## config.mk

```make
export PLATFORM = asap7
export DESIGN_NAME = sdram_read_ctrl_flat
export DESIGN_NICKNAME = d
export VERILOG_FILES = /design/src/rtl/sdram_pkg.sv /design/src/rtl/sdram_read_ctrl_if.sv /design/src/rtl/sdram_read_ctrl.sv /design/src/flat_wrapper.sv
export SDC_FILE = /design/constraint.sdc
export NUM_CORES = 1
export LEC_CHECK = 0
export CORE_MARGIN = 1.2
export CORE_UTILIZATION = 35
export CORNER = WC
export DETAILED_ROUTE_END_ITERATION = 12
export DONT_BUFFER_PORTS = 1
export GPL_TIMING_DRIVEN = 0
export PLACE_DENSITY = 0.55
export SETUP_SLACK_MARGIN = 20.0
export SLEW_MARGIN = 15
export SYNTH_ARGS = -nofsm -noshare
export SYNTH_HDL_FRONTEND = slang
export SYNTH_SLANG_ARGS = --single-unit
export TNS_END_PERCENT = 20
```

## constraint.sdc

```tcl
# times in ps, capacitances in fF
create_clock -name clk -period 600 [get_ports clk]
set_clock_uncertainty 5 [all_clocks]
set_input_delay 0 -clock clk [delete_from_list [all_inputs] [get_ports clk]]
set_output_delay 0 -clock clk [all_outputs]
set_load 1 [all_outputs]
```

## src/rtl/sdram_pkg.sv

```systemverilog
// Shared definitions for the SDR SDRAM read engine: command encodings,
// default timing constants and the engine state enum.
package sdram_pkg;

  // {we_n, cas_n, ras_n}
  typedef enum logic [2:0] {
    CMD_NOP          = 3'b111,
    CMD_ACTIVE       = 3'b110,
    CMD_READ         = 3'b101,
    CMD_PRECHARGE    = 3'b010,
    CMD_AUTO_REFRESH = 3'b100
  } cmd_t;

  localparam int T_RCD_DEF   = 2;
  localparam int CAS_LAT_DEF = 2;
  localparam int T_RP_DEF    = 2;
  localparam int T_RFC_DEF   = 7;

  localparam int CNT_W = 8;

  typedef enum logic [3:0] {
    S_IDLE,
    S_ACTIVATE,
    S_RCD_WAIT,
    S_FIFO_WAIT,
    S_READ_CMD,
    S_CAS_WAIT,
    S_CAPTURE0,
    S_CAPTURE1,
    S_PUSH,
    S_PRECHARGE,
    S_RP_WAIT,
    S_REFRESH,
    S_RFC_WAIT
  } state_t;

endpackage

```

## src/rtl/sdram_read_ctrl_if.sv

```systemverilog
// Request, SDRAM pin and read-FIFO signals of the single-read engine.
// slave = the read engine, master = parent controller / FIFO / SDRAM side.
interface sdram_read_ctrl_if;
  import sdram_pkg::*;

  logic        en;
  logic [21:0] address;
  logic        auto_refresh;
  logic        ready;
  cmd_t        command;
  logic [11:0] addr;
  logic [1:0]  bank;
  logic [1:0]  data_mask;
  logic [15:0] data_in;
  logic [31:0] fifo_data;
  logic        fifo_full;
  logic        fifo_wr;

  modport slave (
    input  en, address, auto_refresh, data_in, fifo_full,
    output ready, command, addr, bank, data_mask, fifo_data, fifo_wr
  );

  modport master (
    output en, address, auto_refresh, data_in, fifo_full,
    input  ready, command, addr, bank, data_mask, fifo_data, fifo_wr
  );

endinterface

```

## src/rtl/sdram_read_ctrl.sv

```systemverilog
// Single-read engine: ACTIVE, READ, two-beat capture into one 32-bit FIFO word,
// row close and auto-refresh. `SDRAM_RD_AUTO_PRECHARGE_EN selects A10 auto precharge.
//
// state             | meaning
// IDLE / ACTIVATE   | ready, waiting for en or refresh / ACTIVE on the pins
// RCD_WAIT/FIFO_WAIT| tRCD gap / row open, holding off while the FIFO is full
// READ_CMD/CAS_WAIT | READ on the pins / waiting out CAS latency
// CAPTURE0/CAPTURE1 | edge at the end of the state samples beat0 / beat1
// PUSH / PRECHARGE  | fifo_wr strobe / explicit row close (no auto precharge)
// RP_WAIT           | tRP recovery before returning to IDLE
// REFRESH/RFC_WAIT  | AUTO_REFRESH on the pins / tRFC recovery
module sdram_read_ctrl
  import sdram_pkg::*;
#(
  parameter int T_RCD   = T_RCD_DEF,
  parameter int CAS_LAT = CAS_LAT_DEF,
  parameter int T_RP    = T_RP_DEF,
  parameter int T_RFC   = T_RFC_DEF
) (
  input logic clk,
  input logic rst,
  sdram_read_ctrl_if.slave bus
);

`ifdef SDRAM_RD_AUTO_PRECHARGE_EN
  localparam logic A10 = 1'b1;
`else
  localparam logic A10 = 1'b0;
`endif

  state_t            state_q, state_d;
  logic [CNT_W-1:0]  cnt_q, cnt_load;
  logic [21:0]       lat_q, lat_d;
  logic [15:0]       beat0_q;
  cmd_t              cmd_q, cmd_d;
  logic [11:0]       addr_q, addr_d;
  logic [1:0]        bank_q, bank_d;
  logic [31:0]       fifo_data_q, fifo_data_d;
  logic              fifo_wr_q, fifo_wr_d;
  logic              ready_q, ready_d;
  logic              ref_pend_q, ref_clr;
  logic              go_read;

  assign go_read = (state_q == S_IDLE) && !ref_pend_q && bus.en;
  assign ref_clr = ((state_q == S_REFRESH) || (state_q == S_RFC_WAIT)) && (state_d == S_IDLE);

  always_ff @(posedge clk or negedge rst) begin
    if (!rst) begin
      state_q <= S_IDLE;
      cnt_q   <= '0;
    end else begin
      state_q <= state_d;
      if (state_d != state_q)
        cnt_q <= cnt_load;
      else if (cnt_q != '0)
        cnt_q <= cnt_q - CNT_W'(1);
    end
  end

  always_comb begin
    state_d  = state_q;
    cnt_load = '0;
    case (state_q)
      S_IDLE:      if (ref_pend_q) state_d = S_REFRESH;
                   else if (bus.en) state_d = S_ACTIVATE;
      S_ACTIVATE:  if (T_RCD > 1) state_d = S_RCD_WAIT;
                   else state_d = bus.fifo_full ? S_FIFO_WAIT : S_READ_CMD;
      S_RCD_WAIT:  if (cnt_q == '0) state_d = bus.fifo_full ? S_FIFO_WAIT : S_READ_CMD;
      S_FIFO_WAIT: if (!bus.fifo_full) state_d = S_READ_CMD;
      S_READ_CMD:  state_d = S_CAS_WAIT;
      S_CAS_WAIT:  if (cnt_q == '0) state_d = S_CAPTURE0;
      S_CAPTURE0:  state_d = S_CAPTURE1;
      S_CAPTURE1:  state_d = S_PUSH;
`ifdef SDRAM_RD_AUTO_PRECHARGE_EN
      S_PUSH:      state_d = S_RP_WAIT;
`else
      S_PUSH:      state_d = S_PRECHARGE;
`endif
      S_PRECHARGE: state_d = S_RP_WAIT;
      S_RP_WAIT:   if (cnt_q == '0) state_d = S_IDLE;
      S_REFRESH:   state_d = (T_RFC > 1) ? S_RFC_WAIT : S_IDLE;
      S_RFC_WAIT:  if (cnt_q == '0) state_d = S_IDLE;
      default:     state_d = S_IDLE;
    endcase
    // wait states last (load + 1) cycles; the counter runs down to terminal count 0
    case (state_d)
      S_RCD_WAIT: cnt_load = CNT_W'(T_RCD - 2);
      S_CAS_WAIT: cnt_load = CNT_W'(CAS_LAT - 2);
      S_RP_WAIT:  cnt_load = CNT_W'(T_RP - 1);
      S_RFC_WAIT: cnt_load = CNT_W'(T_RFC - 2);
      default:    cnt_load = '0;
    endcase
  end

  // Outputs are decoded from the next state so the pins change on the entry edge.
  always_comb begin
    lat_d       = go_read ? bus.address : lat_q;
    cmd_d       = CMD_NOP;
    addr_d      = '0;
    bank_d      = bank_q;
    ready_d     = (state_d == S_IDLE);
    fifo_wr_d   = (state_d == S_PUSH);
    fifo_data_d = fifo_wr_d ? {beat0_q, bus.data_in} : fifo_data_q;
    case (state_d)
      S_ACTIVATE: begin
        cmd_d  = CMD_ACTIVE;
        bank_d = lat_d[21:20];
        addr_d = lat_d[19:8];
      end
      S_READ_CMD: begin
        cmd_d  = CMD_READ;
        bank_d = lat_q[21:20];
        addr_d = {1'b0, A10, 2'b00, lat_q[7:0]};
      end
      S_PRECHARGE: begin
        cmd_d  = CMD_PRECHARGE;
        bank_d = lat_q[21:20];
      end
      S_REFRESH:  cmd_d = CMD_AUTO_REFRESH;
      default:    cmd_d = CMD_NOP;
    endcase
  end

  always_ff @(posedge clk or negedge rst) begin
    if (!rst) begin
      lat_q       <= '0;
      beat0_q     <= '0;
      cmd_q       <= CMD_NOP;
      addr_q      <= '0;
      bank_q      <= '0;
      fifo_data_q <= '0;
      fifo_wr_q   <= 1'b0;
      ready_q     <= 1'b1;
      ref_pend_q  <= 1'b0;
    end else begin
      lat_q       <= lat_d;
      if (state_q == S_CAPTURE0)
        beat0_q   <= bus.data_in;
      cmd_q       <= cmd_d;
      addr_q      <= addr_d;
      bank_q      <= bank_d;
      fifo_data_q <= fifo_data_d;
      fifo_wr_q   <= fifo_wr_d;
      ready_q     <= ready_d;
      ref_pend_q  <= bus.auto_refresh | (ref_pend_q & ~ref_clr);
    end
  end

  assign bus.command   = cmd_q;
  assign bus.addr      = addr_q;
  assign bus.bank      = bank_q;
  assign bus.data_mask = 2'b00;
  assign bus.fifo_data = fifo_data_q;
  assign bus.fifo_wr   = fifo_wr_q;
  assign bus.ready     = ready_q;

endmodule

```

## src/flat_wrapper.sv

```systemverilog
// flat-port wrapper written by rule: the top's interface ports become plain ports
module sdram_read_ctrl_flat import sdram_pkg::*;
#(
  parameter int T_RCD   = T_RCD_DEF,
  parameter int CAS_LAT = CAS_LAT_DEF,
  parameter int T_RP    = T_RP_DEF,
  parameter int T_RFC   = T_RFC_DEF
)
  (clk, rst, bus_en, bus_address, bus_auto_refresh, bus_data_in, bus_fifo_full, bus_ready, bus_command, bus_addr, bus_bank, bus_data_mask, bus_fifo_data, bus_fifo_wr);
  sdram_read_ctrl_if bus_i ();
  input logic clk;
  input logic rst;
  input wire logic [$bits(bus_i.en)-1:0] bus_en;
  input wire logic [$bits(bus_i.address)-1:0] bus_address;
  input wire logic [$bits(bus_i.auto_refresh)-1:0] bus_auto_refresh;
  input wire logic [$bits(bus_i.data_in)-1:0] bus_data_in;
  input wire logic [$bits(bus_i.fifo_full)-1:0] bus_fifo_full;
  output wire logic [$bits(bus_i.ready)-1:0] bus_ready;
  output wire logic [$bits(bus_i.command)-1:0] bus_command;
  output wire logic [$bits(bus_i.addr)-1:0] bus_addr;
  output wire logic [$bits(bus_i.bank)-1:0] bus_bank;
  output wire logic [$bits(bus_i.data_mask)-1:0] bus_data_mask;
  output wire logic [$bits(bus_i.fifo_data)-1:0] bus_fifo_data;
  output wire logic [$bits(bus_i.fifo_wr)-1:0] bus_fifo_wr;
  assign bus_i.en = bus_en;
  assign bus_i.address = bus_address;
  assign bus_i.auto_refresh = bus_auto_refresh;
  assign bus_i.data_in = bus_data_in;
  assign bus_i.fifo_full = bus_fifo_full;
  assign bus_ready = bus_i.ready;
  assign bus_command = bus_i.command;
  assign bus_addr = bus_i.addr;
  assign bus_bank = bus_i.bank;
  assign bus_data_mask = bus_i.data_mask;
  assign bus_fifo_data = bus_i.fifo_data;
  assign bus_fifo_wr = bus_i.fifo_wr;
  sdram_read_ctrl #(.T_RCD(T_RCD), .CAS_LAT(CAS_LAT), .T_RP(T_RP), .T_RFC(T_RFC)) u_core (.clk(clk), .rst(rst), .bus(bus_i));
endmodule
```

## asap7_excerpts/config.mk

```make
# Excerpt of asap7/config.mk
# The design's config.mk overrides what is set with ?=.
export DONT_USE_CELLS          = *x1p*_ASAP7* *xp*_ASAP7*
export DONT_USE_CELLS          += SDF* ICG*
export IO_PLACER_H             ?= M4
export IO_PLACER_V             ?= M5
export PLACE_DENSITY ?= 0.60
export MIN_ROUTING_LAYER       ?= M2
export MIN_CLK_ROUTING_LAYER   ?= M4
export MAX_ROUTING_LAYER       ?= M7
```

## asap7_excerpts/tech.lef

```lef
# Excerpt of asap7/lef/asap7_tech_1x_201209.lef
LAYER M1
  TYPE ROUTING ;
  DIRECTION VERTICAL ;
  PITCH 0.036 ;
  WIDTH 0.018 ;
END M1
LAYER M2
  TYPE ROUTING ;
  DIRECTION HORIZONTAL ;
  WIDTH 0.018 ;
  PITCH 0.045 0.036 ;
END M2
LAYER M3
  TYPE ROUTING ;
  DIRECTION VERTICAL ;
  PITCH 0.036 ;
  WIDTH 0.018 ;
END M3
LAYER M4
  TYPE ROUTING ;
  DIRECTION HORIZONTAL ;
  PITCH 0.048 ;
  WIDTH 0.024 ;
END M4
LAYER M5
  TYPE ROUTING ;
  DIRECTION VERTICAL ;
  PITCH 0.048 ;
  WIDTH 0.024 ;
END M5
LAYER M6
  TYPE ROUTING ;
  DIRECTION HORIZONTAL ;
  PITCH 0.064 ;
  WIDTH 0.032 ;
END M6
LAYER M7
  TYPE ROUTING ;
  DIRECTION VERTICAL ;
  PITCH 0.064 ;
  WIDTH 0.032 ;
  TYPE ROUTING ;
  DIRECTION VERTICAL ;
END M7
# Excerpt of asap7/lef/asap7sc7p5t_28_R_1x_220121a.lef
SITE asap7sc7p5t
  CLASS CORE ;
  SIZE 0.054 BY 0.270 ;
END asap7sc7p5t
```

## asap7_excerpts/setRC.tcl

```tcl
# Excerpt of asap7/setRC.tcl
# kohm/um and fF/um, for estimates until the routed wires are extracted.
set_layer_rc -layer M2 -resistance 4.62311E-02 -capacitance 1.84542E-01
set_layer_rc -layer M3 -resistance 3.63251E-02 -capacitance 1.53955E-01
set_layer_rc -layer M4 -resistance 2.03083E-02 -capacitance 1.89434E-01
set_layer_rc -layer M5 -resistance 1.93005E-02 -capacitance 1.71593E-01
set_layer_rc -layer M6 -resistance 1.18619E-02 -capacitance 1.76146E-01
set_layer_rc -layer M7 -resistance 1.25311E-02 -capacitance 1.47030E-01
set_wire_rc -signal -resistance 3.23151E-02 -capacitance 1.73323E-01
set_wire_rc -clock -resistance 5.13971E-02 -capacitance 1.44549E-01
```

## asap7_excerpts/cells.lib

```liberty
/* Excerpt of the cell library that the flow read, with its values unchanged. Cells: for some kinds
   of gate, the type with the most instances after synthesis. It also covers part of the worst setup
   path after layout. Delay tables are given for some arcs of that path. Units and nominal
   conditions, the same in each file, are given once. Everything else is left out. */
/* asap7/lib/NLDM/asap7sc7p5t_AO_RVT_SS_nldm_211120.lib.gz */
library (asap7sc7p5t_AO_RVT_SS_nldm_211120) {
  delay_model : table_lookup;
  capacitive_load_unit (1,ff);
  leakage_power_unit : "1pW";
  time_unit : "1ps";
  voltage_unit : "1V";
  nom_temperature : 100;
  nom_voltage : 0.63;
  operating_conditions (PVT_0P63V_100C) {
    process : 1;
    temperature : 100;
    voltage : 0.63;
  }
  cell (AO21x1_ASAP7_75t_R) {
    area : 0.08748;
    leakage_power () {
      value : 1595.57;
    }
    pin (Y) {
      direction : output;
      function : "(A1 * A2) + (B)";
      max_capacitance : 46.08;
    }
    pin (A1) {
      direction : input;
      capacitance : 0.514506;
    }
    pin (A2) {
      direction : input;
      capacitance : 0.528252;
    }
    pin (B) {
      direction : input;
      capacitance : 0.529141;
    }
  }
}
/* asap7/lib/NLDM/asap7sc7p5t_INVBUF_RVT_SS_nldm_220122.lib.gz */
library (asap7sc7p5t_INVBUF_RVT_SS_nldm_211120) {
  lu_table_template (delay_template_7x7_x1) {
    variable_1 : input_net_transition;
    variable_2 : total_output_net_capacitance;
  }
  cell (BUFx6f_ASAP7_75t_R) {
    area : 0.1458;
    pin (Y) {
      direction : output;
      function : "A";
      max_capacitance : 184.32;
      timing () {
        related_pin : "A";
        timing_sense : positive_unate;
        timing_type : combinational;
        cell_rise (delay_template_7x7_x1) {
          index_1 ("5, 10, 20, 40, 80, 160, 320");
          index_2 ("2.88, 5.76, 11.52, 23.04, 46.08, 92.16, 184.32");
          values ( \
            "20.5335, 24.3213, 31.0418, 43.7513, 68.6791, 118.332, 217.476", \
            "22.4354, 26.2877, 32.9521, 45.683, 70.6435, 120.283, 219.439", \
            "26.0903, 29.8465, 36.5101, 49.2132, 74.2049, 123.891, 223.056", \
            "32.6793, 36.4116, 43.1712, 55.8653, 80.8319, 130.511, 229.672", \
            "41.9632, 45.89, 52.7456, 65.4894, 90.5078, 140.126, 239.295", \
            "55.0518, 59.2984, 66.3618, 79.146, 104.113, 153.693, 252.871", \
            "72.2747, 77.3622, 84.9622, 97.9026, 122.668, 172.183, 271.924" \
          );
        }
      }
    }
    pin (A) {
      direction : input;
      capacitance : 1.11924;
    }
  }
  cell (INVx1_ASAP7_75t_R) {
    area : 0.04374;
    leakage_power () {
      value : 707.158;
    }
    pin (Y) {
      direction : output;
      function : "!A";
      max_capacitance : 46.08;
    }
    pin (A) {
      direction : input;
      capacitance : 0.578766;
    }
  }
}
/* asap7/lib/NLDM/asap7sc7p5t_SEQ_RVT_SS_nldm_220123.lib */
library (asap7sc7p5t_SEQ_RVT_SS_nldm_220123) {
  cell (DFFASRHQNx1_ASAP7_75t_R) {
    area : 0.37908;
    leakage_power () {
      value : 4004.39;
    }
    pin (QN) {
      direction : output;
      function : "IQN";
      max_capacitance : 46.08;
    }
    pin (CLK) {
      direction : input;
      capacitance : 0.433982;
    }
    pin (D) {
      direction : input;
      capacitance : 0.527811;
    }
    pin (RESETN) {
      direction : input;
      capacitance : 0.704025;
    }
    pin (SETN) {
      direction : input;
      capacitance : 1.02641;
    }
    ff (IQN,IQNN) {
      clear : "!SETN";
      clocked_on : "CLK";
      next_state : "!D";
      preset : "!RESETN";
    }
  }
}
/* asap7/lib/NLDM/asap7sc7p5t_SIMPLE_RVT_SS_nldm_211120.lib.gz */
library (asap7sc7p5t_SIMPLE_RVT_SS_nldm_211120) {
  lu_table_template (delay_template_7x7_x1) {
    variable_1 : input_net_transition;
    variable_2 : total_output_net_capacitance;
  }
  cell (AND2x2_ASAP7_75t_R) {
    area : 0.08748;
    leakage_power () {
      value : 2258.46;
    }
    pin (Y) {
      direction : output;
      function : "(A * B)";
      max_capacitance : 92.16;
    }
    pin (A) {
      direction : input;
      capacitance : 0.447496;
    }
    pin (B) {
      direction : input;
      capacitance : 0.490388;
    }
  }
  cell (NAND2x2_ASAP7_75t_R) {
    area : 0.1458;
    pin (Y) {
      direction : output;
      function : "(!A) + (!B)";
      max_capacitance : 92.16;
      timing () {
        related_pin : "A";
        timing_sense : negative_unate;
        timing_type : combinational;
        cell_fall (delay_template_7x7_x1) {
          index_1 ("5, 10, 20, 40, 80, 160, 320");
          index_2 ("1.44, 2.88, 5.76, 11.52, 23.04, 46.08, 92.16");
          values ( \
            "10.3415, 13.5526, 19.9068, 32.5684, 57.8517, 108.4, 209.45", \
            "11.9197, 15.1628, 21.5337, 34.2076, 59.4961, 110.036, 211.097", \
            "14.4931, 17.9546, 24.353, 37.0428, 62.3355, 112.922, 213.964", \
            "18.0877, 22.2711, 29.5477, 42.3954, 67.8108, 118.334, 219.322", \
            "22.9801, 28.4405, 37.457, 52.4143, 78.4408, 128.846, 230.238", \
            "28.4768, 36.2858, 48.2691, 67.5637, 97.9815, 150.687, 251.594", \
            "33.2281, 44.5056, 62.0532, 88.3491, 127.489, 189.417, 294.918" \
          );
        }
      }
    }
    pin (A) {
      direction : input;
      capacitance : 1.79122;
    }
    pin (B) {
      direction : input;
      capacitance : 1.91095;
    }
  }
}
```

Cells and area after synthesis, for the excerpt's cell types
{ "synth_cells_by_type": {"columns": ["cell_type", "n", "area_um2"], "rows": [
  ["DFFASRHQNx1", 90, 34.117],
  ["INVx1", 76, 3.324],
  ["AO21x1", 44, 3.849],
  ["AND2x2", 25, 2.187],
  ["BUFx6f", 4, 0.583],
  ["NAND2x2", 1, 0.146],
  ["types not in the excerpt (29)", 167, 16.811],
  ["all cells", 407, 61.017]
]} }

Worst setup path after layout, arc by arc
Loads are pin plus wire capacitance. Wire resistance can move a delay away from a plain table lookup.
{ "layout_path_start": {"path_type": "flip-flop to flip-flop", "launch_clock_arrival_ps": 96.0} }
{ "layout_arcs": {"columns": ["cell_type", "pins", "edge_in_out", "input_wire_delay_ps", "input_transition_ps", "fanout", "load_cap_fF", "arc_delay_ps"], "rows": [
  ["DFFASRHQNx1", "CLK to QN", "rise to rise", 0.0, 40.6, 3, 2.45, 105.6],
  ["AND4x1", "C to Y", "rise to rise", 0.2, 56.6, 2, 2.04, 63.7],
  ["BUFx6f", "A to Y", "rise to rise", 0.3, 42.1, 10, 9.24, 40.8],
  ["NAND2x2", "A to Y", "rise to fall", 0.2, 29.2, 9, 6.60, 28.4],
  ["AO21x1", "A2 to Y", "fall to fall", 0.6, 47.7, 1, 0.52, 38.7],
  ["BUFx2", "A to Y", "fall to fall", 0.0, 14.0, 8, 6.09, 43.7],
  ["OA211x2", "B to Y", "fall to fall", 0.4, 39.0, 3, 1.99, 66.6],
  ["BUFx3", "A to Y", "fall to fall", 0.1, 27.3, 10, 7.28, 43.9],
  ["AO21x1", "A2 to Y", "fall to fall", 0.3, 32.9, 1, 0.71, 36.3],
  ["OA211x2", "B to Y", "fall to fall", 0.1, 15.1, 1, 1.54, 56.4],
  ["BUFx6f", "A to Y", "fall to fall", 0.2, 24.6, 1, 0.59, 27.7]
]} }
{ "layout_capture": {"arrival_time_ps": 650.2, "required_ps": 690.8, "path_slack_ps": 40.6} }

==> out/results.txt <==
Crit path max fanout - 10
Final Hold Fails - 0
Comb power frac - 49.9%
Cells after Synth - 407
Switching Fraction - 36.5%
Worst reg2reg path depth - 10
CP Depth - 10
DRT Pass-1 Iters - 3
Power Internal - 0.419 mW
Vias per cell - 5.90
R2R Path Start - u_core.cnt_q[2]$_DFFE_PN0P_
Max-slew violation count - 0
Switching power - 0.241 mW
TritonCTS clock tree - done
Relative slew slack - 44.1%
Maxcap violations - 0
Placed insts - 593
Worst reg2reg endpoint - u_core.bus.bank[1]$_DFFE_PN0P_
GR Util All Layers - 6.87%
Syn_area_per_cell - 0.150 um2
CTS Sinks - 90
Top-level port count - 96
IO buf count - 0
Peak supply drop - 1.94 mV
RSZ-0062 raised after global routing - no
Die Height - 15.6 um
Slew at the pin closest to its max-slew limit - 179 ps
Family with the most delay on the worst path - compound AO/OA/AOI/OAI gates
Period utilization - 93.2%
Skew-Pair Late Insertion Delay - 98 ps
Worst Path Arrival - 650 ps
Initial core utilization - 35.9%
WL final - 1.46 mm
Hold Crit Class - primary input to async pin
Clk slew on worst S/H paths - 44 ps
DR iter-0 viols - 86
Number of global-route vias before repair - 4241
Die Area - 243 um2
CP endpoint - u_core.bus.bank[1]$_DFFE_PN0P_
Critical path's slowest cell - DFFASRHQNx1
Max Clock Freq - 1790 MHz
Diodes inserted - 0
Total congestion overflow - 0
Crit start category - flop
Layout cell share with drive strength beyond 1 - 44.0%
GP Congestion - 0.533
Final instance area - 85.1 um2
Clock power frac - 12.0%
Layout Nets - 762
Status - finished clean
CTS max path bufs - 2
Yosys top cell by area - DFFASRHQNx1
Avg WL per Cell - 1.78 um
DRC viols - 0
Routed length on M4 - 134 um
H-tree depth - 3
Total power - 0.660 mW
Synthesized area - 61.0 um2
Power Density - 7760 nW/um2
Sequential area share after synthesis - 55.9%
Final setup violation count - 0
Root Buffer - BUFx4
DP Area - 67.8 um2
Die X - 15.6 um
CP endpoint kind - flop
CP bufs+invs - 4
Final cell count without fillers - 819
Rows - 48
Min Hold Slack - 0.710 ps
Setup Crit Path Kind - flop to flop
Worst-path cell chain - AND4x1 > BUFx6f > NAND2x2 > AO21x1 > BUFx2 > OA211x2 > BUFx3 > AO21x1 > OA211x2 > BUFx6f
P_leak - 819 nW
Core ar. - 170 um2
FF-to-FF setup slack - 41 ps
Crit path from - u_core.cnt_q[2]$_DFFE_PN0P_
Sequential power share - 38.1%
Top post-synthesis cells by area - DFFASRHQNx1, AO21x1, INVx1
Post-synth cell types - 35
WL M2 - 509 um
Hpwl dp - 902 um
Worst path required time - 691 ps
M3 wire length - 733 um
CP max stage delay - 106 ps
Global-route wire length before repair - 2.14 mm
DR vias - 4830
Final min period - 559 ps
Pin count of the biggest net entering global routing - 91
Syn-to-layout area delta - 39.4%
Setup_tns - 0 ps
FF+latch count, synth - 90
Synthesis Warnings - 1
Area share of the largest cell type after synthesis - 55.9%
Post-route ant nets - 0
Num CTS Buffers - 9
-- how the worst min path moves through the flow --
stage	start	to	cells after the start
finish	rst	u_core.lat_q[7]$_DFFE_PN0P_	4
global route	bus_data_in[5]	u_core.bus.fifo_data[5]$_DFFE_PN0P_	5
CTS	bus_address[15]	u_core.bus.addr[7]$_DFF_PN0_	2
detailed placement	rst	u_core.bus.ready$_DFF_PN1_	0
global placement	rst	u_core.bus.fifo_data[18]$_DFFE_PN0P_	0
floorplan	rst	u_core.bus.command[0]$_DFF_PN1_	0
-- stage by stage --
step	setup WS [ps]	utilization [%]
finish	40.6	50.0
global route	26.8	50.0
CTS	19.0	46.2
detailed placement	7.45	39.8
global placement	10.1	39.8
floorplan	64.5	-
-- tightest hold or removal path, delay by kind of cell --
family                 cells  cell delay (ps)
buffers and inverters      4              158
-- power by group through the flow --
stage / sequential, mW / combinational, mW / clock (mW)
3_5_place_dp: 0.257 / 0.273 / 0
2_1_floorplan: 0.254 / 0.240 / 0
5_1_grt: 0.255 / 0.347 / 0.0854
3_3_place_gp: 0.257 / 0.270 / 0
6_report: 0.251 / 0.329 / 0.0793
4_1_cts: 0.253 / 0.306 / 0.0812
-- cells by family (layout without fill, tap and decap cells) --
kind of cell	count (synthesis)	in the layout	share of synthesized area, %
simple gates	109	109	16.7
buf+inv	104	330	9.25
compound gates	100	100	17.5
flops	90	90	55.9
other cells	2	92	0.143
xor+xnor	2	2	0.526
-- cell usage after synthesis --
cell type,number
OA21x2,21
BUFx2,21
AND4x1,17
AO32x1,1
XNOR2x2,2
AO21x1,44
AOI21x1,6
AOI211x1,3
OR3x1,3
OR5x1,1
INVx2,2
INVx1,76
OA211x2,6
BUFx6f,4
NAND2x2,1
NAND2x1,22
AO22x1,10
OA22x2,2
OR2x2,3
AND5x1,3
AO211x2,1
TIEHIx1,1
AO221x1,2
DFFASRHQNx1,90
AND2x2,25
AND3x1,8
AO33x2,1
NOR2x1,19
BUFx3,1
NAND3x1,1
AND4x2,1
OR4x1,4
OAI21x1,3
TIELOx1,1
NOR3x1,1
-- cell usage in the layout, fill, tap and decap left out, types with 2 or more instances in the layout --
cell type | synthesis | layout
AND3x1 | 8 | 8
AND4x1 | 17 | 17
OR4x1 | 4 | 4
BUFx4 | 0 | 9
OR3x1 | 3 | 3
OR2x2 | 3 | 3
BUFx3 | 1 | 4
AO21x1 | 44 | 44
NOR2x1 | 19 | 19
NAND2x1 | 22 | 22
AND5x1 | 3 | 3
DFFASRHQNx1 | 90 | 90
AND2x2 | 25 | 25
AO22x1 | 10 | 10
TIELOx1 | 1 | 2
XNOR2x2 | 2 | 2
BUFx6f | 4 | 5
INVx1 | 76 | 75
INVx4 | 0 | 2
BUFx2 | 21 | 226
AOI21x1 | 6 | 6
OA211x2 | 6 | 6
AO221x1 | 2 | 2
BUFx8 | 0 | 2
OA22x2 | 2 | 2
AOI211x1 | 3 | 3
INVx2 | 2 | 3
TIEHIx1 | 1 | 90
OAI21x1 | 3 | 3
OA21x2 | 21 | 21
-- state kept, by name (all words and copies together), names as in the netlist --
name	count
u_core.bus.addr	12
u_core.ref_pend_q	1
u_core.lat_q	10
u_core.bus.command	3
u_core.cnt_q	8
u_core.state_q	4
u_core.bus.bank	2
u_core.bus.ready	1
u_core.bus.fifo_wr	1
u_core.bus.fifo_data	32
u_core.beat0_q	16
-- layout make-up --
cell class,instances,area [um2]
Buffer,26,2.25
Clock buffer,10,1.12
Clock inverter,5,0.467
Fill cell,832,85.0
Inverter,78,3.46
Multi-Input combinational cell,211,21.2
Sequential cell,90,34.1
Tap cell,96,2.80
Tie cell,92,4.02
Timing Repair Buffer,211,15.7
-- per-layer routing --
metal	global-route usage (%)	share of wire, %	vias up
M7	0	0	-
M3	13.7	50	301
M2	15.0	35	2606
M6	0	0	0
M4	2.36	9.2	74
M1	-	-	1849
M5	2.64	5.3	0
-- repair_timing --
action,4_1_cts,5_1_grt
setup buffers,0,15
hold buffers,123,73
endpoints found under the hold margin,152,35
endpoints found under the setup margin,12,15
pin swaps,0,1
Note: power is estimated with default switching activity, not from simulation.
